This design was run with modified .lib files in place of the original ASAP7 PDK's. Gate delays, capacitances and power were changed (see the excerpt below), so these are not the results of the original ASAP7. The PDK's .lef, .gds and wire RC files are unchanged.

===== config.mk =====
export PLATFORM = asap7
export DESIGN_NAME = ram_copier_flat
export DESIGN_NICKNAME = d
export VERILOG_FILES = /design/src/rtl/ram_copier_if.sv /design/src/rtl/ram_copier.sv /design/src/flat_wrapper.sv
export SDC_FILE = /design/constraint.sdc
export NUM_CORES = 1
export LEC_CHECK = 0
export ABC_AREA = 1
export ABC_CLOCK_PERIOD_IN_PS = 280
export BC_NLDM_LIB_FILES = /design/modified/asap7sc7p5t_AO_RVT_FF_nldm_211120.lib /design/modified/asap7sc7p5t_INVBUF_RVT_FF_nldm_220122.lib /design/modified/asap7sc7p5t_OA_RVT_FF_nldm_211120.lib /design/modified/asap7sc7p5t_SIMPLE_RVT_FF_nldm_211120.lib /design/modified/asap7sc7p5t_SEQ_RVT_FF_nldm_220123.lib
export BUFFER_PORTS_ARGS = -buffer_cell BUFx4_ASAP7_75t_R
export CAP_MARGIN = 20
export CORE_MARGIN = 2
export CORE_UTILIZATION = 35
export CORNER = BC
export CTS_BUF_LIST = BUFx4_ASAP7_75t_R
export CTS_CLUSTER_DIAMETER = 8
export DETAILED_ROUTE_END_ITERATION = 8
export PLACE_DENSITY_LB_ADDON = 0.05
export SLEW_MARGIN = 20
export SYNTH_ARGS = -nofsm -noshare
export SYNTH_HDL_FRONTEND = slang
export SYNTH_SLANG_ARGS = --single-unit

===== constraint.sdc =====
# times in ps, capacitances in fF
create_clock -name iClk -period 280 [get_ports iClk]
set_input_delay 84 -clock iClk [delete_from_list [all_inputs] [get_ports iClk]]
set_output_delay 84 -clock iClk [all_outputs]
set_load 1 [all_outputs]

===== src/rtl/ram_copier_if.sv =====
// ram_copier_if: copy-request handshake plus the single-port RAM bus of the copier.
interface ram_copier_if #(
    parameter int ADDRWIDTH = 6,
    parameter int DATAWIDTH = 32
);
    logic                 iStart;
    logic [ADDRWIDTH-1:0] iSrc;
    logic [ADDRWIDTH-1:0] iDst;
    logic [ADDRWIDTH:0]   iLen;
    logic                 oBusy;
    logic                 oDone;
    logic                 oMemWR;
    logic [ADDRWIDTH-1:0] oMemAddress;
    logic [DATAWIDTH-1:0] oMemWriteData;
    logic [DATAWIDTH-1:0] iMemReadData;
    modport slave (
        input  iStart, iSrc, iDst, iLen, iMemReadData,
        output oBusy, oDone, oMemWR, oMemAddress, oMemWriteData
    );
    modport master (
        output iStart, iSrc, iDst, iLen, iMemReadData,
        input  oBusy, oDone, oMemWR, oMemAddress, oMemWriteData
    );
endinterface


===== src/rtl/ram_copier.sv =====
// ram_copier: memmove-style word copier over a single-port RAM with combinational read,
// one READ/WRITE cycle pair per word, descending when the destination lies above the source.
module ram_copier #(
    parameter int ADDRWIDTH = 6,
    parameter int DATAWIDTH = 32
) (
    input  logic         iClk,
    input  logic         iRst_n,
    ram_copier_if.slave  bus
);
    localparam logic [1:0] IDLE  = 2'd0;
    localparam logic [1:0] READ  = 2'd1;
    localparam logic [1:0] WRITE = 2'd2;
    localparam logic [1:0] DONE  = 2'd3;

    logic [1:0]           r_state;
    logic [ADDRWIDTH-1:0] r_src;
    logic [ADDRWIDTH-1:0] r_dst;
    logic [ADDRWIDTH:0]   r_cnt;
    logic [DATAWIDTH-1:0] r_data;
    logic                 r_desc;
    logic                 w_desc;
    logic [ADDRWIDTH-1:0] w_off;
    logic [ADDRWIDTH-1:0] w_step;

    assign w_desc = bus.iDst > bus.iSrc;
    assign w_off  = ADDRWIDTH'(bus.iLen - 1'b1);
    // adding all-ones steps the pointers down by one, modulo the memory depth
    assign w_step = r_desc ? '1 : ADDRWIDTH'(1);

    always_ff @(posedge iClk or negedge iRst_n) begin
        if (!iRst_n) begin
            r_state <= IDLE;
            r_src   <= '0;
            r_dst   <= '0;
            r_cnt   <= '0;
            r_data  <= '0;
            r_desc  <= 1'b0;
        end else begin
            case (r_state)
                IDLE: if (bus.iStart) begin
                    r_state <= (bus.iLen == '0) ? DONE : READ;
                    if (bus.iLen != '0) begin
                        r_desc <= w_desc;
                        r_src  <= w_desc ? bus.iSrc + w_off : bus.iSrc;
                        r_dst  <= w_desc ? bus.iDst + w_off : bus.iDst;
                        r_cnt  <= bus.iLen;
                    end
                end
                READ: begin
                    r_data  <= bus.iMemReadData;
                    r_state <= WRITE;
                end
                WRITE: begin
                    r_cnt   <= r_cnt - 1'b1;
                    r_src   <= r_src + w_step;
                    r_dst   <= r_dst + w_step;
                    r_state <= (r_cnt > 1) ? READ : DONE;
                end
                default: r_state <= IDLE;
            endcase
        end
    end

    assign bus.oBusy         = r_state != IDLE;
    assign bus.oDone         = r_state == DONE;
    assign bus.oMemWR        = r_state == WRITE;
    assign bus.oMemAddress   = (r_state == READ) ? r_src : (r_state == WRITE) ? r_dst : '0;
    assign bus.oMemWriteData = r_data;
endmodule


===== src/flat_wrapper.sv =====
// flat-port wrapper written by rule: the top's interface ports become plain ports
module ram_copier_flat 
#(
    parameter int ADDRWIDTH = 6,
    parameter int DATAWIDTH = 32
)
  (iClk, iRst_n, bus_iStart, bus_iSrc, bus_iDst, bus_iLen, bus_iMemReadData, bus_oBusy, bus_oDone, bus_oMemWR, bus_oMemAddress, bus_oMemWriteData);
  ram_copier_if #(.ADDRWIDTH(ADDRWIDTH), .DATAWIDTH(DATAWIDTH)) bus_i ();
  input  logic iClk;
  input  logic iRst_n;
  input wire logic [$bits(bus_i.iStart)-1:0] bus_iStart;
  input wire logic [$bits(bus_i.iSrc)-1:0] bus_iSrc;
  input wire logic [$bits(bus_i.iDst)-1:0] bus_iDst;
  input wire logic [$bits(bus_i.iLen)-1:0] bus_iLen;
  input wire logic [$bits(bus_i.iMemReadData)-1:0] bus_iMemReadData;
  output wire logic [$bits(bus_i.oBusy)-1:0] bus_oBusy;
  output wire logic [$bits(bus_i.oDone)-1:0] bus_oDone;
  output wire logic [$bits(bus_i.oMemWR)-1:0] bus_oMemWR;
  output wire logic [$bits(bus_i.oMemAddress)-1:0] bus_oMemAddress;
  output wire logic [$bits(bus_i.oMemWriteData)-1:0] bus_oMemWriteData;
  assign bus_i.iStart = bus_iStart;
  assign bus_i.iSrc = bus_iSrc;
  assign bus_i.iDst = bus_iDst;
  assign bus_i.iLen = bus_iLen;
  assign bus_i.iMemReadData = bus_iMemReadData;
  assign bus_oBusy = bus_i.oBusy;
  assign bus_oDone = bus_i.oDone;
  assign bus_oMemWR = bus_i.oMemWR;
  assign bus_oMemAddress = bus_i.oMemAddress;
  assign bus_oMemWriteData = bus_i.oMemWriteData;
  ram_copier #(.ADDRWIDTH(ADDRWIDTH), .DATAWIDTH(DATAWIDTH)) u_core (.iClk(iClk), .iRst_n(iRst_n), .bus(bus_i));
endmodule

===== asap7_excerpts/config.mk =====
# Some lines of asap7/config.mk
# The design's config.mk overrides what is set with ?=.
export DONT_USE_CELLS          = *x1p*_ASAP7* *xp*_ASAP7*
export DONT_USE_CELLS          += SDF* ICG*
export IO_PLACER_H             ?= M4
export IO_PLACER_V             ?= M5
export MIN_ROUTING_LAYER       ?= M2
export MIN_CLK_ROUTING_LAYER   ?= M4
export MAX_ROUTING_LAYER       ?= M7

===== asap7_excerpts/tech.lef =====
# Some lines of asap7/lef/asap7_tech_1x_201209.lef
LAYER M1
  TYPE ROUTING ;
  DIRECTION VERTICAL ;
  PITCH 0.036 ;
  WIDTH 0.018 ;
END M1
LAYER M2
  TYPE ROUTING ;
  DIRECTION HORIZONTAL ;
  WIDTH 0.018 ;
  PITCH 0.045 0.036 ;
END M2
LAYER M3
  TYPE ROUTING ;
  DIRECTION VERTICAL ;
  PITCH 0.036 ;
  WIDTH 0.018 ;
END M3
LAYER M4
  TYPE ROUTING ;
  DIRECTION HORIZONTAL ;
  PITCH 0.048 ;
  WIDTH 0.024 ;
END M4
LAYER M5
  TYPE ROUTING ;
  DIRECTION VERTICAL ;
  PITCH 0.048 ;
  WIDTH 0.024 ;
END M5
LAYER M6
  TYPE ROUTING ;
  DIRECTION HORIZONTAL ;
  PITCH 0.064 ;
  WIDTH 0.032 ;
END M6
LAYER M7
  TYPE ROUTING ;
  DIRECTION VERTICAL ;
  PITCH 0.064 ;
  WIDTH 0.032 ;
  TYPE ROUTING ;
  DIRECTION VERTICAL ;
END M7
# Some lines of asap7/lef/asap7sc7p5t_28_R_1x_220121a.lef
SITE asap7sc7p5t
  CLASS CORE ;
  SIZE 0.054 BY 0.270 ;
END asap7sc7p5t

===== asap7_excerpts/setRC.tcl =====
# Some lines of asap7/setRC.tcl
# Resistance in kohm and capacitance in fF, per um of wire. Final timing uses extracted values instead.
set_layer_rc -layer M2 -resistance 4.62311E-02 -capacitance 1.84542E-01
set_layer_rc -layer M3 -resistance 3.63251E-02 -capacitance 1.53955E-01
set_layer_rc -layer M4 -resistance 2.03083E-02 -capacitance 1.89434E-01
set_layer_rc -layer M5 -resistance 1.93005E-02 -capacitance 1.71593E-01
set_layer_rc -layer M6 -resistance 1.18619E-02 -capacitance 1.76146E-01
set_layer_rc -layer M7 -resistance 1.25311E-02 -capacitance 1.47030E-01
set_wire_rc -signal -resistance 3.23151E-02 -capacitance 1.73323E-01
set_wire_rc -clock -resistance 5.13971E-02 -capacitance 1.44549E-01

===== asap7_excerpts/modified/cells.lib =====
/* Modified .lib (not the original ASAP7 values) */
/* An excerpt, not the whole library; the values are the modified ones that the flow read. It holds,
   for a selection of cell families, the type with the most instances after synthesis of run 1. It
   also covers part of the worst setup path after synthesis of run 1. Delay tables are given for
   some arcs of that path, cut to the rows and columns near its slews and loads. Of an arc's
   conditions, only those that set its delay on the path are kept. The other tables are samples, cut
   to their first index points. All files have the units and conditions of the first. Other cells,
   attributes and tables are omitted. */
/* /design/modified/asap7sc7p5t_AO_RVT_FF_nldm_211120.lib (modified) */
library (asap7sc7p5t_AO_RVT_FF_nldm_211120) {
  delay_model : table_lookup;
  capacitive_load_unit (1,ff);
  leakage_power_unit : "1pW";
  time_unit : "1ps";
  voltage_unit : "1V";
  nom_voltage : 0.77;
  lu_table_template (delay_template_7x7_x1) {
    variable_1 : input_net_transition;
    variable_2 : total_output_net_capacitance;
  }
  power_lut_template (power_template_7x7_x1) {
    variable_1 : input_transition_time;
    variable_2 : total_output_net_capacitance;
  }
  cell (AO21x1_ASAP7_75t_R) {
    area : 0.08748;
    leakage_power () {
      value : 72.9934;
    }
    pin (Y) {
      direction : output;
      function : "(A1 * A2) + (B)";
      max_capacitance : 46.08;
      timing () {
        related_pin : "A1";
        timing_sense : positive_unate;
        timing_type : combinational;
        cell_fall (delay_template_7x7_x1) {
          index_1 ("5, 10");
          index_2 ("0.72, 1.44");
          values ( \
            "9.69483, 11.1799", \
            "10.7097, 12.194" \
          );
        }
      }
      internal_power () {
        related_pin : "B";
        when : "(!A1 * !A2)";
        rise_power (power_template_7x7_x1) {
          index_1 ("5, 10");
          index_2 ("0.72, 1.44");
          values ( \
            "0.179371, 0.187809", \
            "0.170758, 0.177702" \
          );
        }
      }
    }
    pin (A1) {
      direction : input;
      capacitance : 0.76261;
    }
    pin (A2) {
      direction : input;
      capacitance : 0.780033;
    }
    pin (B) {
      direction : input;
      capacitance : 0.780389;
    }
  }
}
/* /design/modified/asap7sc7p5t_INVBUF_RVT_FF_nldm_220122.lib (modified) */
library (asap7sc7p5t_INVBUF_RVT_FF_nldm_211120) {
  lu_table_template (delay_template_7x7_x1) {
    variable_1 : input_net_transition;
    variable_2 : total_output_net_capacitance;
  }
  cell (BUFx2_ASAP7_75t_R) {
    area : 0.0729;
    leakage_power () {
      value : 58.2757;
    }
    pin (Y) {
      direction : output;
      function : "A";
      max_capacitance : 92.16;
    }
    pin (A) {
      direction : input;
      capacitance : 0.588583;
    }
  }
  cell (BUFx6f_ASAP7_75t_R) {
    area : 0.1458;
    pin (Y) {
      direction : output;
      function : "A";
      max_capacitance : 184.32;
      timing () {
        related_pin : "A";
        timing_sense : positive_unate;
        timing_type : combinational;
        cell_fall (delay_template_7x7_x1) {
          index_1 ("5, 10");
          index_2 ("2.88, 5.76, 11.52, 23.04");
          values ( \
            "6.41416, 7.31115, 8.81854, 11.4926", \
            "7.35081, 8.24126, 9.75975, 12.4284" \
          );
        }
      }
    }
    pin (A) {
      direction : input;
      capacitance : 1.35982;
    }
  }
  cell (INVx1_ASAP7_75t_R) {
    area : 0.04374;
    leakage_power () {
      value : 39.1394;
    }
    pin (Y) {
      direction : output;
      function : "!A";
      max_capacitance : 46.08;
      timing () {
        related_pin : "A";
        timing_sense : negative_unate;
        timing_type : combinational;
        cell_fall (delay_template_7x7_x1) {
          index_1 ("10, 20");
          index_2 ("0.72, 1.44, 2.88");
          values ( \
            "3.72357, 5.00013, 7.16291", \
            "4.68808, 6.40093, 9.04611" \
          );
        }
      }
    }
    pin (A) {
      direction : input;
      capacitance : 0.854645;
    }
  }
}
/* /design/modified/asap7sc7p5t_OA_RVT_FF_nldm_211120.lib (modified) */
library (asap7sc7p5t_OA_RVT_FF_nldm_211120) {
  lu_table_template (delay_template_7x7_x1) {
    variable_1 : input_net_transition;
    variable_2 : total_output_net_capacitance;
  }
  cell (OA21x2_ASAP7_75t_R) {
    area : 0.10206;
    leakage_power () {
      value : 91.1626;
    }
    pin (Y) {
      direction : output;
      function : "(A1 * B) + (A2 * B)";
      max_capacitance : 92.16;
      timing () {
        related_pin : "A1";
        timing_sense : positive_unate;
        timing_type : combinational;
        cell_rise (delay_template_7x7_x1) {
          index_1 ("5, 10");
          index_2 ("1.44, 2.88, 5.76");
          values ( \
            "11.5195, 13.3833, 16.5759", \
            "12.5959, 14.4601, 17.6502" \
          );
        }
      }
    }
    pin (A1) {
      direction : input;
      capacitance : 0.847149;
    }
    pin (A2) {
      direction : input;
      capacitance : 0.888431;
    }
    pin (B) {
      direction : input;
      capacitance : 0.87176;
    }
  }
}
/* /design/modified/asap7sc7p5t_SIMPLE_RVT_FF_nldm_211120.lib (modified) */
library (asap7sc7p5t_SIMPLE_RVT_FF_nldm_250407) {
  lu_table_template (delay_template_7x7) {
    variable_1 : input_net_transition;
    variable_2 : total_output_net_capacitance;
  }
  power_lut_template (power_template_7x7) {
    variable_1 : input_transition_time;
    variable_2 : total_output_net_capacitance;
  }
  cell (AND3x1_ASAP7_75t_R) {
    area : 0.08748;
    cell_leakage_power : 52.2307;
    leakage_power () {
      value : 52.2307;
    }
    pin (Y) {
      direction : output;
      function : "(A * B * C)";
      max_capacitance : 46.08;
      timing () {
        related_pin : "A";
        timing_sense : positive_unate;
        timing_type : combinational;
        cell_rise (delay_template_7x7) {
          index_1 ("5, 10, 20");
          index_2 ("0.72, 1.44");
          values ( \
            "9.13961, 10.625", \
            "9.86824, 11.3454", \
            "11.3126, 12.7975" \
          );
        }
      }
    }
    pin (A) {
      direction : input;
      capacitance : 0.666388;
    }
    pin (B) {
      direction : input;
      capacitance : 0.624696;
    }
    pin (C) {
      direction : input;
      capacitance : 0.658325;
    }
  }
  cell (FAx1_ASAP7_75t_R) {
    area : 0.20412;
    cell_leakage_power : 95.9838;
    leakage_power () {
      value : 95.9838;
    }
    pin (CON) {
      direction : output;
      function : "(!A * !B) + (!A * !CI) + (!B * !CI)";
      max_capacitance : 46.08;
      timing () {
        related_pin : "CI";
        timing_sense : negative_unate;
        timing_type : combinational;
        when : "(!A * B)";
        cell_rise (delay_template_7x7) {
          index_1 ("10, 20");
          index_2 ("1.44, 2.88, 5.76");
          values ( \
            "17.8671, 25.1114, 39.3451", \
            "20.7781, 28.0299, 42.3156" \
          );
        }
      }
    }
    pin (SN) {
      direction : output;
      function : "(A * B * !CI) + (A * !B * CI) + (!A * B * CI) + (!A * !B * !CI)";
      max_capacitance : 46.08;
    }
    pin (A) {
      direction : input;
      capacitance : 2.65626;
    }
    pin (B) {
      direction : input;
      capacitance : 2.91457;
    }
    pin (CI) {
      direction : input;
      capacitance : 2.14668;
    }
  }
  cell (NAND2x1_ASAP7_75t_R) {
    area : 0.08748;
    cell_leakage_power : 51.116;
    leakage_power () {
      value : 51.116;
    }
    pin (Y) {
      direction : output;
      function : "(!A) + (!B)";
      max_capacitance : 46.08;
      timing () {
        related_pin : "B";
        timing_sense : negative_unate;
        timing_type : combinational;
        cell_rise (delay_template_7x7) {
          index_1 ("5, 10");
          index_2 ("2.88, 5.76");
          values ( \
            "6.75246, 10.9794", \
            "7.63961, 11.8962" \
          );
        }
      }
      internal_power () {
        related_pin : "B";
        rise_power (power_template_7x7) {
          index_1 ("5, 10, 20");
          index_2 ("0.72, 1.44");
          values ( \
            "0.233093, 0.254846", \
            "0.212594, 0.231467", \
            "0.205348, 0.216638" \
          );
        }
      }
    }
    pin (A) {
      direction : input;
      capacitance : 1.13293;
    }
    pin (B) {
      direction : input;
      capacitance : 1.13458;
    }
  }
  cell (NOR2x1_ASAP7_75t_R) {
    area : 0.08748;
    cell_leakage_power : 32.111;
    leakage_power () {
      value : 32.111;
    }
    pin (Y) {
      direction : output;
      function : "(!A * !B)";
      max_capacitance : 46.08;
    }
    pin (A) {
      direction : input;
      capacitance : 1.41627;
    }
    pin (B) {
      direction : input;
      capacitance : 1.43545;
    }
  }
  cell (NOR2x2_ASAP7_75t_R) {
    area : 0.1458;
    pin (Y) {
      direction : output;
      function : "(!A * !B)";
      max_capacitance : 92.16;
      timing () {
        related_pin : "B";
        timing_sense : negative_unate;
        timing_type : combinational;
        cell_rise (delay_template_7x7) {
          index_1 ("5, 10");
          index_2 ("2.88, 5.76, 11.52, 23.04");
          values ( \
            "5.08379, 7.48283, 12.1931, 21.541", \
            "6.03509, 8.44458, 13.1706, 22.5369" \
          );
        }
      }
    }
    pin (A) {
      direction : input;
      capacitance : 2.7408;
    }
    pin (B) {
      direction : input;
      capacitance : 2.89455;
    }
  }
  cell (OR2x2_ASAP7_75t_R) {
    area : 0.08748;
    cell_leakage_power : 118.547;
    leakage_power () {
      value : 118.547;
    }
    pin (Y) {
      direction : output;
      function : "(A) + (B)";
      max_capacitance : 92.16;
      timing () {
        related_pin : "A";
        timing_sense : positive_unate;
        timing_type : combinational;
        cell_rise (delay_template_7x7) {
          index_1 ("5, 10");
          index_2 ("1.44, 2.88, 5.76");
          values ( \
            "13.7124, 15.9734, 19.9595", \
            "15.2106, 17.4659, 21.4593" \
          );
        }
      }
    }
    pin (A) {
      direction : input;
      capacitance : 0.62579;
    }
    pin (B) {
      direction : input;
      capacitance : 0.623526;
    }
  }
  cell (TIEHIx1_ASAP7_75t_R) {
    area : 0.04374;
    cell_leakage_power : 0.596744;
    leakage_power () {
      value : 0.596744;
    }
    pin (H) {
      direction : output;
      function : "1";
    }
  }
  cell (XOR2x2_ASAP7_75t_R) {
    area : 0.16038;
    cell_leakage_power : 93.0548;
    leakage_power () {
      value : 93.0548;
    }
    pin (Y) {
      direction : output;
      function : "(A * !B) + (!A * B)";
      max_capacitance : 92.16;
      timing () {
        related_pin : "A";
        timing_sense : non_unate;
        timing_type : combinational;
        cell_rise (delay_template_7x7) {
          index_1 ("5, 10, 20");
          index_2 ("1.44, 2.88");
          values ( \
            "17.1338, 19.0513", \
            "18.2221, 20.1427", \
            "20.1149, 22.0372" \
          );
        }
      }
    }
    pin (A) {
      direction : input;
      capacitance : 1.31449;
    }
    pin (B) {
      direction : input;
      capacitance : 1.4279;
    }
  }
}
/* /design/modified/asap7sc7p5t_SEQ_RVT_FF_nldm_220123.lib (modified) */
library (asap7sc7p5t_SEQ_RVT_FF_nldm_220123) {
  lu_table_template (delay_template_7x7) {
    variable_1 : input_net_transition;
    variable_2 : total_output_net_capacitance;
  }
  power_lut_template (passive_power_template_7x1) {
    variable_1 : input_transition_time;
  }
  cell (DFFASRHQNx1_ASAP7_75t_R) {
    area : 0.37908;
    leakage_power () {
      value : 143.003;
    }
    pin (QN) {
      direction : output;
      function : "IQN";
      max_capacitance : 46.08;
      timing () {
        related_pin : "CLK";
        timing_sense : non_unate;
        timing_type : rising_edge;
        cell_rise (delay_template_7x7) {
          index_1 ("5, 10, 20");
          index_2 ("0.72, 1.44");
          values ( \
            "32.5106, 35.6187", \
            "33.8439, 36.9609", \
            "36.2268, 39.3441" \
          );
        }
      }
    }
    pin (CLK) {
      direction : input;
      capacitance : 0.548436;
      internal_power () {
        when : "(!D * !RESETN * !SETN * !QN)";
        rise_power (passive_power_template_7x1) {
          index_1 ("5, 10");
          values ( \
            "0.391365, 0.385702" \
          );
        }
      }
    }
    pin (D) {
      direction : input;
      capacitance : 0.679538;
    }
    pin (RESETN) {
      direction : input;
      capacitance : 0.875171;
    }
    pin (SETN) {
      direction : input;
      capacitance : 1.26926;
    }
    ff (IQN,IQNN) {
      clear : "!SETN";
      clocked_on : "CLK";
      next_state : "!D";
      preset : "!RESETN";
    }
  }
}

(results with the modified .lib)
# == After elaboration in Yosys (flattened, before gate mapping) ==
# Index checks and enable logic that the tools add are counted.
# word_totals
ff_bits,54
inputBits,54
out_inout_bits,41
word_cells,44
# classes
add_sub_neg,6
magnitude_cmp,2
eq_ne,5
n_mux,18
n_reduce_logical,7
# ops
cell,count
$mux W6,9
$add A6 B6 Y6,4
$pmux W6 S2,2
$mux W7,2
$pmux W7 S2,1
$gt A7 B1 Y1 const B,1
$logic_not A7 Y1,1
$reduce_bool A7 Y1,1
$sub A7 B1 Y7 const B,1
$gt A6 B6 Y1,1
$mux W2,3
$pmux W2 S3,1
$reduce_and A3 Y1,2
$sub A6 B1 Y6 const B,1
$eq A2 B2 Y1 const B,2
$reduce_bool A2 Y1,2
$eq A2 B1 Y1 const B,1
$logic_not A2 Y1,1
$ne A2 B1 Y1 const B,1
$ne A2 B2 Y1 const B,1

# == Depth between registers and ports, before layout ==
# Gate-level depths: netlist of run 1.
# logic_depth
word_depth,6
mapped_depth,17
depth_no_buf,16

# == Worst setup path after synthesis of run 1 ==
# No wires, ideal clock.
# synth_timing
kind,input -> register
startpoint,input bus_iLen[0]
endpoint,register u_core.r_dst[3]
setup_ps,12.9
arrival_ps,236.9
required_time_ps,267.1
setup_slack_ps,30.2
stages,11
n_path_buf,1
cell_sequence,BUFx6f > NOR2x2 > INVx1 > NAND2x1 > INVx1 > MAJx2 > FAx1 > FAx1 > AO21x1 > AO21x1 > AOI21x1
# synth_between
elab_chain_cells,6
elab_cells_between_ends,9
classes_between,2 x add/sub; 1 x eq/ne; 4 x mux; 2 x reduce/logical
# synth_rtl
item,line,text
start: declaration,flat_wrapper.sv:14,input wire logic [$bits(bus_i.iLen)-1:0] bus_iLen;
$sub A6 B1 Y6,ram_copier.sv:27,assign w_off = ADDRWIDTH'(bus.iLen - 1'b1);
$add A6 B6 Y6,ram_copier.sv:46,r_dst <= w_desc ? bus.iDst + w_off : bus.iDst;
$mux W6,ram_copier.sv:46,
$mux W6,ram_copier.sv:43,if (bus.iLen != '0) begin
$mux W6,ram_copier.sv:41,IDLE: if (bus.iStart) begin
$pmux W6 S2,ram_copier.sv:40,case (r_state)
end signal: assignment,ram_copier.sv:46,
end signal: assignment,ram_copier.sv:57,r_dst <= r_dst + w_step;
end: declaration,ram_copier.sv:18,logic [ADDRWIDTH-1:0] r_dst;
# Several ways; a longest one is shown, not always the timed one. The select of a mux whose other input is x is not followed.
# A chain may end at the register's enable or synchronous reset.

# == Final worst setup path of run 1 ==
# layout_timing
startpoint,register u_core.r_state[1]
endpoint,output bus_oMemAddress[4]
# layout_between
elab_chain_cells,3
elab_cells_between_ends,4
classes_between,2 x eq/ne; 2 x mux
# layout_rtl
item,line,text
start: declaration,ram_copier.sv:16,logic [1:0] r_state;
start signal: assignment,ram_copier.sv:42,r_state <= (bus.iLen == '0) ? DONE : READ;
start signal: assignment,ram_copier.sv:58,r_state <= (r_cnt > 1) ? READ : DONE;
$eq A2 B2 Y1,ram_copier.sv:68,assign bus.oMemAddress = (r_state == READ) ? r_src : (r_state == WRITE) ? r_dst : '0;
$mux W6,ram_copier.sv:68,
$mux W6 (*),ram_copier.sv:68,
end: declaration,flat_wrapper.sv:19,output wire logic [$bits(bus_i.oMemAddress)-1:0] bus_oMemAddress;
# Mark *: on every way between the ends. The rest lies on a longest branch, timed or not.

# == The excerpt's cells in the synthesized netlist of run 1 ==
# synth_cell_usage
cell_type,count,total_area_um2
INVx1,68,2.974
NAND2x1,66,5.774
AO21x1,58,5.074
DFFASRHQNx1,54,20.470
AND3x1,42,3.674
BUFx2,18,1.312
NOR2x1,17,1.487
XOR2x2,15,2.406
OA21x2,10,1.021
FAx1,6,1.225
BUFx6f,3,0.437
NOR2x2,3,0.437
OR2x2,2,0.175
TIEHIx1,1,0.044
other types (25),108,13.938
total,471,60.449

# == Cell delays on the worst setup path before layout of run 1 ==
# No wires, ideal clock.
# synth_launch
kind,input -> register
input_arrival_ps,84.0
# synth_path_arcs
cell_type,arc,edge_in_out,in_slew_ps,load_fF,cell_delay_ps,out_arrival_ps
BUFx6f,A to Y,fall to fall,0.0,10.23,7.5,91.5
NOR2x2,B to Y,fall to rise,6.6,7.71,9.4,100.9
INVx1,A to Y,rise to fall,16.3,1.13,5.2,106.2
NAND2x1,B to Y,fall to rise,6.2,3.28,7.5,113.7
INVx1,A to Y,rise to fall,13.5,1.72,5.9,119.6
MAJx2,A to Y,fall to fall,7.4,2.15,19.7,139.3
FAx1,CI to CON,fall to rise,10.0,3.90,30.2,169.5
FAx1,CI to SN,rise to fall,56.3,0.78,37.8,207.2
AO21x1,B to Y,fall to fall,27.2,0.75,13.2,220.5
AO21x1,A1 to Y,fall to fall,5.3,1.34,11.0,231.5
AOI21x1,A2 to Y,fall to rise,6.9,0.68,5.4,236.9
# synth_capture
arrival_ps,236.9
required_time_ps,267.1
setup_slack_ps,30.2

(results with the modified .lib)
==> results.tsv, run 1 <==
stage	metric	value	unit
floorplan	rows	48	
route	dr.first_iter.drc_count	128	
clocking	post_cts_resized	0	
layout	final_cell_area	74.0	um2
setup_path	critical_register_to_register_path_startpoint	u_core.r_state[1]$_DFFE_PN0P_	
worst_hold_path	timing.hold.worst_path_depth	2	
logic_synthesis	synth-seq-area-share	0.339	
layout	signed_area_change_from_the_synthesized_netlist_to_the_final_layout	22.4	%
route	wl	1.39	mm
sta	min_clock_period_post_route	247	ps
grt	grt_overflow_total	0	
clocking	cts_made_buffers	5	
sta	worst_hold_slack	37.4	ps
power	pwr_density_cell	35400	mW/mm2
route	num_vias	4241	
logic_synthesis	post_synth_instance_area	60.4	um2
logic_synthesis	postSynth.asyncResetShare	1.00	
placed_design	place_area	73.3	um2
power	leakagePower	29.8	nW
floorplan	die_area	294	um2
clocking	path_clk_slew	13	ps
logic_synthesis	yosys_register_bits	54	
floorplan	die_h	17.1	um
clocking	clock_insertion_delay_at_the_later_pin_of_the_skew_report	25	ps
sta	final-hold-violation-count	0	
flow_run	cap_violations	0	
clocking	cts_max_level	2	
sta	setup-violations-final	0	
grt	number_of_global_route_vias_before_repair	4063	
setup_path	largest_fanout_of_any_net_on_the_critical_path	14	
logic_synthesis	synth.distinct_cells	39	
sta	rsz0062_at_grt	false	
run_status	run_status	completed	
floorplan	chip_width	17.1	um
setup_path	timing.critical_path.from	u_core.r_state[1]$_DFFE_PN0P_	
clocking	clk_root_buffer_cell	BUFx4_ASAP7_75t_R	
setup_path	critPathSlowestCell	DFFASRHQNx1_ASAP7_75t_R	
setup_path	category_of_the_worst_setup_path_capture_point	primary output	
layout	final_core_utilization	0.437	
setup_path	worst_ep_required_time	196	ps
setup_path	cp_slowest_stage_delay	68	ps
floorplan	floorplan.initialDensity	0.357	
route	drt_drc_violations_left	0	
route	drt-pass1-iter-count	4	
setup_path	crit_path_cell_trace	NOR2x1 -> INVx1 -> OAI22x1 -> BUFx4	
sta	final_critical_path_setup_slack	32.6	ps
sta	timing.final.crit_share	0.884	
worst_hold_path	min-delay-start	u_core.bus.oMemWriteData[26]$_DFFE_PN0P_	
clocking	cts_num_sinks	54	
power	maximum_ir_drop_on_the_vdd_rail	6670	uV
setup_path	r2r_cells	7	
placed_design	numPortBuffers	94	
power	fin_total_pwr	2.62	mW
sta	final_max_slew_viol_count	0	
layout	layout-drive-gt1-share	0.298	
layout	antenna-diode-count	0	
placed_design	pre_cts_ws	15.8	ps
sta	totalNegativeSetupSlack	0	ps
layout	final_cells	701	
worst_hold_path	worst_hold_path_type	reg -> reg	
logic_synthesis	ys_top_cells_by_area	DFFASRHQNx1_ASAP7_75t_R, NAND2x1_ASAP7_75t_R, AO21x1_ASAP7_75t_R	
logic_synthesis	postSynth.topFlopCell	DFFASRHQNx1_ASAP7_75t_R	
placed_design	routabilityCongestion	0.549	
clocking	cts_hold_buf	0	
layout	finalNetCount	665	
sta	maxSlewHeadroom	0.687	
layout	fillers	921	
logic_synthesis	synthDominantCellAreaShare	0.339	
sta	fmax	4040	MHz
route	drt-vias-per-instance	6.05	
setup_path	timing.critical_path.from_type	register	
clocking	maximum_number_of_buffers_from_clock_root_to_sink	2	
clocking	cts.repair_timing.setup_buffer_count	0	
placed_design	hpwlAfterDp	1.10	mm
floorplan	core_area	169	um2
sta	worst_slew_pin_slew	100	ps
sta	worst_clock_skew	2.03	ps
floorplan	total_i_o_pin_count	95	
logic_synthesis	syn-mean-instance-area	0.128	um2
route	wire_per_inst	1.98	um
grt	grt_max_degree	55	
logic_synthesis	synthesis.yosys.warnings	1	
logic_synthesis	synthCells	471	
route	ant_nets	0	
grt	grt_util_all_layers	0.0579	
grt	grt_pass1_wl	2.23	mm
logic_synthesis	synth_top_area_cell	DFFASRHQNx1_ASAP7_75t_R	
clocking	tritoncts	built	
placed_design	placed_cells	694	
setup_path	criticalPathCategory	reg -> out	
setup_path	worst_ep_arrival_time	163	ps
==> Yosys cell counts, types with 2 or more instances <==
master,n
AND2x2_ASAP7_75t_R,19
AND2x4_ASAP7_75t_R,2
AND3x1_ASAP7_75t_R,42
AO21x1_ASAP7_75t_R,58
AO21x2_ASAP7_75t_R,3
AO22x1_ASAP7_75t_R,4
AOI21x1_ASAP7_75t_R,16
AOI22x1_ASAP7_75t_R,4
BUFx2_ASAP7_75t_R,18
BUFx3_ASAP7_75t_R,4
BUFx6f_ASAP7_75t_R,3
DFFASRHQNx1_ASAP7_75t_R,54
FAx1_ASAP7_75t_R,6
INVx1_ASAP7_75t_R,68
INVx2_ASAP7_75t_R,3
MAJx2_ASAP7_75t_R,3
NAND2x1_ASAP7_75t_R,66
NAND2x2_ASAP7_75t_R,2
NAND3x1_ASAP7_75t_R,22
NOR2x1_ASAP7_75t_R,17
NOR2x2_ASAP7_75t_R,3
OA21x2_ASAP7_75t_R,10
OAI21x1_ASAP7_75t_R,5
OAI22x1_ASAP7_75t_R,3
OR2x2_ASAP7_75t_R,2
XNOR2x2_ASAP7_75t_R,6
XOR2x1_ASAP7_75t_R,2
XOR2x2_ASAP7_75t_R,15
==> cells in the final DEF, fill, tap and decap left out, types with 17 or more instances in the layout <==
cell type	instances
BUFx4_ASAP7_75t_R	99
INVx1_ASAP7_75t_R	68
NAND2x1_ASAP7_75t_R	66
AO21x1_ASAP7_75t_R	58
DFFASRHQNx1_ASAP7_75t_R	54
TIEHIx1_ASAP7_75t_R	54
AND3x1_ASAP7_75t_R	42
NAND3x1_ASAP7_75t_R	22
AND2x2_ASAP7_75t_R	19
NOR2x1_ASAP7_75t_R	17
==> critical path: cells and delay by family, from the launching register on <==
| family | cells | cell delay [ps] |
|---|---|---|
| simple gates | 1 | 14 |
| buf+inv | 2 | 40 |
| flops | 1 | 68 |
| compound gates | 1 | 13 |
==> report_power, final <==
part	leakage [nW]	internal, mW	switching [mW]	total (mW)
Clock	0.392	0.0578	0.103	0.161
Combinational	24.8	0.934	0.789	1.72
Sequential	4.70	0.599	0.133	0.732
Total	29.8	1.59	1.03	2.62
==> metal layers <==
metal	vias to the layer above	routed length [um]	track usage
M7	-	0	0
M6	0	0	0
M5	0	64	0.0210
M4	49	95	0.0188
M3	166	622	0.105
M2	2321	605	0.138
M1	1705	-	-
==> cells by family after synthesis <==
| kind of cell | after synthesis | share of synthesized area |
|---|---|---|
| buf+inv | 98 | 0.0924 |
| simple gates | 180 | 0.299 |
| xor+xnor | 23 | 0.0615 |
| other cells | 1 | 0.000724 |
| fa+ha+maj | 9 | 0.0268 |
| flops | 54 | 0.339 |
| compound gates | 106 | 0.181 |
==> sequential cells by signal, indices dropped and copies added, names as in the netlist <==
name and count:
u_core.bus.oMemWriteData 32, u_core.r_cnt 7, u_core.r_state 2, u_core.r_desc 1, u_core.r_dst 6, u_core.r_src 6
==> worst paths after layout <==
kind                       slack [ps]                                        to
max reg2reg                        96               u_core.r_dst[2]$_DFFE_PN0P_
min                                37  u_core.bus.oMemWriteData[26]$_DFFE_PN0P_
max in group asynchronous         192   u_core.bus.oMemWriteData[8]$_DFFE_PN0P_
max                                33                        bus_oMemAddress[4]
min reg2reg                        37  u_core.bus.oMemWriteData[26]$_DFFE_PN0P_
min in group asynchronous          57  u_core.bus.oMemWriteData[29]$_DFFE_PN0P_
==> area by class of cell <==
type                            instances  area [um2]  area share
Clock buffer                            5       0.510     0.00690
Clock inverter                          2       0.160     0.00217
Inverter                               72        3.22      0.0435
Multi-Input combinational cell        318        34.4       0.464
Sequential cell                        54        20.5       0.277
Tap cell                               96        2.80      0.0378
Tie cell                               54        2.36      0.0319
Timing Repair Buffer                  100        10.1       0.137
Note: power is estimated with default switching activity, not from simulation.
==> run 2, diff against run 1 <==
- MAX_ROUTING_LAYER: unset -> M5
- SETUP_SLACK_MARGIN: unset -> 50.0
(results with the modified .lib)
==> results.tsv, run 2 (synthesized netlist as in run 1, its figures left out) <==
stage	metric	value	unit	change
sta	totalNegativeSetupSlack	0	ps	unchanged
route	num_vias	4317		was 4,241
power	maximum_ir_drop_on_the_vdd_rail	6930	uV	was 6670 uV
clocking	maximum_number_of_buffers_from_clock_root_to_sink	2		unchanged
sta	worst_clock_skew	2.12	ps	was 2.03 ps
layout	final_core_utilization	0.441		was 0.437
floorplan	floorplan.initialDensity	0.357		unchanged
sta	final_max_slew_viol_count	0		unchanged
grt	grt_overflow_total	0		unchanged
setup_path	cp_slowest_stage_delay	28	ps	was 68 ps
route	drt-pass1-iter-count	2		was 4
placed_design	numPortBuffers	94		unchanged
sta	min_clock_period_post_route	221	ps	was 247 ps
clocking	cts_max_level	2		unchanged
sta	fmax	4510	MHz	was 4040 MHz
floorplan	chip_width	17.1	um	unchanged
power	internal-power	1.61	mW	was 1.59 mW
layout	largest_register_ff_count	32		unchanged
route	wire_per_inst	1.94	um	was 1.98 um
grt	number_of_global_route_vias_before_repair	4055		was 4,063
floorplan	die_h	17.1	um	unchanged
setup_path	category_of_the_worst_setup_path_capture_point	register		was primary output
layout	layout.cells.most_common_list	BUFx4_ASAP7_75t_R, INVx1_ASAP7_75t_R, NAND2x1_ASAP7_75t_R		unchanged
clocking	cts_hold_buf	0		unchanged
sta	maxSlewHeadroom	0.726		was 0.687
grt	grt_util_all_layers	0.0731		was 0.0579
layout	signed_area_change_from_the_synthesized_netlist_to_the_final_layout	23.4	%	was 22.4%
worst_hold_path	worst_hold_path_type	reg -> reg		unchanged
placed_design	hpwlAfterDp	1.09	mm	was 1.10 mm
floorplan	total_i_o_pin_count	95		unchanged
layout	final_cell_area	74.6	um2	was 74.0 um2
sta	rsz0062_at_grt	false		unchanged
clocking	tritoncts	built		unchanged
placed_design	place_area	73.4	um2	was 73.3 um2
grt	grt_pass1_wl	2.16	mm	was 2.23 mm
setup_path	criticalPathCategory	in -> reg		was reg -> out
power	leakagePower	30.2	nW	was 29.8 nW
layout	final_common_cell	BUFx4_ASAP7_75t_R		unchanged
sta	worst_slew_pin_slew	87.7	ps	was 100 ps
setup_path	worst_ep_required_time	293	ps	was 196 ps
power	power.sequential.fraction	0.272		was 0.280
placed_design	routabilityCongestion	0.589		was 0.549
route	ant_nets	0		unchanged
run_status	run_status	completed		unchanged
flow_run	cap_violations	0		unchanged
sta	final-hold-violation-count	0		unchanged
grt	grt_max_degree	55		unchanged
floorplan	rows	48		unchanged
setup_path	crit_path_cell_trace	BUFx4 -> NOR2x2 -> INVx1 -> NAND2x1 -> INVx1 -> MAJx2 -> FAx1 -> BUFx3 -> FAx1 -> AO21x1 -> AO21x1 -> AOI21x1		was NOR2x1 -> INVx1 -> OAI22x1 -> BUFx4
route	dr.first_iter.drc_count	84		was 128
layout	antenna-diode-count	0		unchanged
floorplan	core_area	169	um2	unchanged
setup_path	largest_fanout_of_any_net_on_the_critical_path	7		was 14
route	wl	1.37	mm	was 1.39 mm
clocking	clk_root_buffer_cell	BUFx4_ASAP7_75t_R		unchanged
floorplan	die_area	294	um2	unchanged
sta	setup-violations-final	0		unchanged
route	drt-vias-per-instance	6.11		was 6.05
power	total_switching_power	1.03	mW	about the same
layout	layout-drive-gt1-share	0.308		was 0.298
setup_path	worst_ep_arrival_time	235	ps	was 163 ps
clocking	path_clk_slew	13	ps	about the same
clocking	clock_insertion_delay_at_the_later_pin_of_the_skew_report	25	ps	about the same
power	clock_power_share	0.065		was 0.062
power	p_sw_frac	0.390		was 0.392
layout	finalNetCount	670		was 665
clocking	cts_made_buffers	5		unchanged
sta	timing.final.crit_share	0.791		was 0.884
clocking	cts_num_sinks	54		unchanged
power	combPwrFrac	0.663		was 0.659
power	pwr_density_cell	35400	mW/mm2	about the same
setup_path	r2r_setup_slack	111	ps	was 96 ps
setup_path	timing.critical_path.from_type	primary input		was register
setup_path	critPathSlowestCell	FAx1_ASAP7_75t_R		was DFFASRHQNx1_ASAP7_75t_R
route	drt_drc_violations_left	0		unchanged
-- run 2: cell types whose count changed in the layout (fill, tap and decap cells not counted), sizes merged --
cell  previous run  this run
BUF            105       111
-- run 2: worst paths after layout --
check,startpoint,end,depth (start not counted)
min,u_core.bus.oMemWriteData[13]$_DFFE_PN0P_,u_core.bus.oMemWriteData[13]$_DFFE_PN0P_,2
max reg2reg,u_core.r_state[1]$_DFFE_PN0P_,u_core.r_src[2]$_DFFE_PN0P_,8
max,bus_iLen[0],u_core.r_dst[3]$_DFFE_PN0P_,12
max in group asynchronous,iRst_n,u_core.bus.oMemWriteData[26]$_DFFE_PN0P_,1
min in group asynchronous,iRst_n,u_core.bus.oMemWriteData[10]$_DFFE_PN0P_,1
min reg2reg,u_core.bus.oMemWriteData[13]$_DFFE_PN0P_,u_core.bus.oMemWriteData[13]$_DFFE_PN0P_,2
-- run 2: critical path: cells and delay by family --
family	cells	cell delay (ps)
AO/OA/AOI/OAI	3	29
AND/OR/NAND/NOR	2	18
adder cells (fa/ha/maj)	3	64
buffers and inverters	4	36
-- run 2: layout make-up --
class / instances / area [um2]
Tap cell: 96 / 2.80
Fill cell: 930 / 94.8
Tie cell: 54 / 2.36
Multi-Input combinational cell: 318 / 34.4
Clock inverter: 2 / 0.146
Clock buffer: 6 / 0.612
Timing Repair Buffer: 105 / 10.6
Inverter: 72 / 3.24
Sequential cell: 54 / 20.5
-- run 2: metal layers --
layer | global-route usage | up-vias | wire length (um)
M5 | 0.0190 | 0 | 57
M3 | 0.104 | 161 | 621
M4 | 0.0207 | 49 | 101
M7 | - | - | 0
M1 | - | 1715 | -
M6 | - | 0 | 0
M2 | 0.131 | 2392 | 588
-- run 2: stage by stage --
stage | cells | power [mW] | worst slack (ps) | hold WS (ps)
after global routing | 707 | 2.74 | 50.8 | 38.3
after CTS | 707 | 2.66 | 52.4 | 37.4
after global placement | 695 | 2.47 | 15.2 | 37.1
after detailed placement | 695 | 2.47 | 14.0 | 37.2
final | 707 | 2.64 | 58.5 | 37.3
after floorplan | 524 | 2.14 | 30.3 | 36.2
-- run 2: what timing repair did --
item / CTS / global route
endpoints found under the setup margin: 10 / 3
setup buffers: 4 / 0
gates resized for setup: 2 / 1
pin swaps: 2 / 0
-- run 2: power groups by stage --
stage | registers (mW) | logic [mW] | clock network, mW
final | 0.719 | 1.75 | 0.171
after global routing | 0.729 | 1.83 | 0.184
after CTS | 0.721 | 1.77 | 0.176
after detailed placement | 0.734 | 1.74 | 0
after global placement | 0.732 | 1.74 | 0
after floorplan | 0.703 | 1.44 | 0
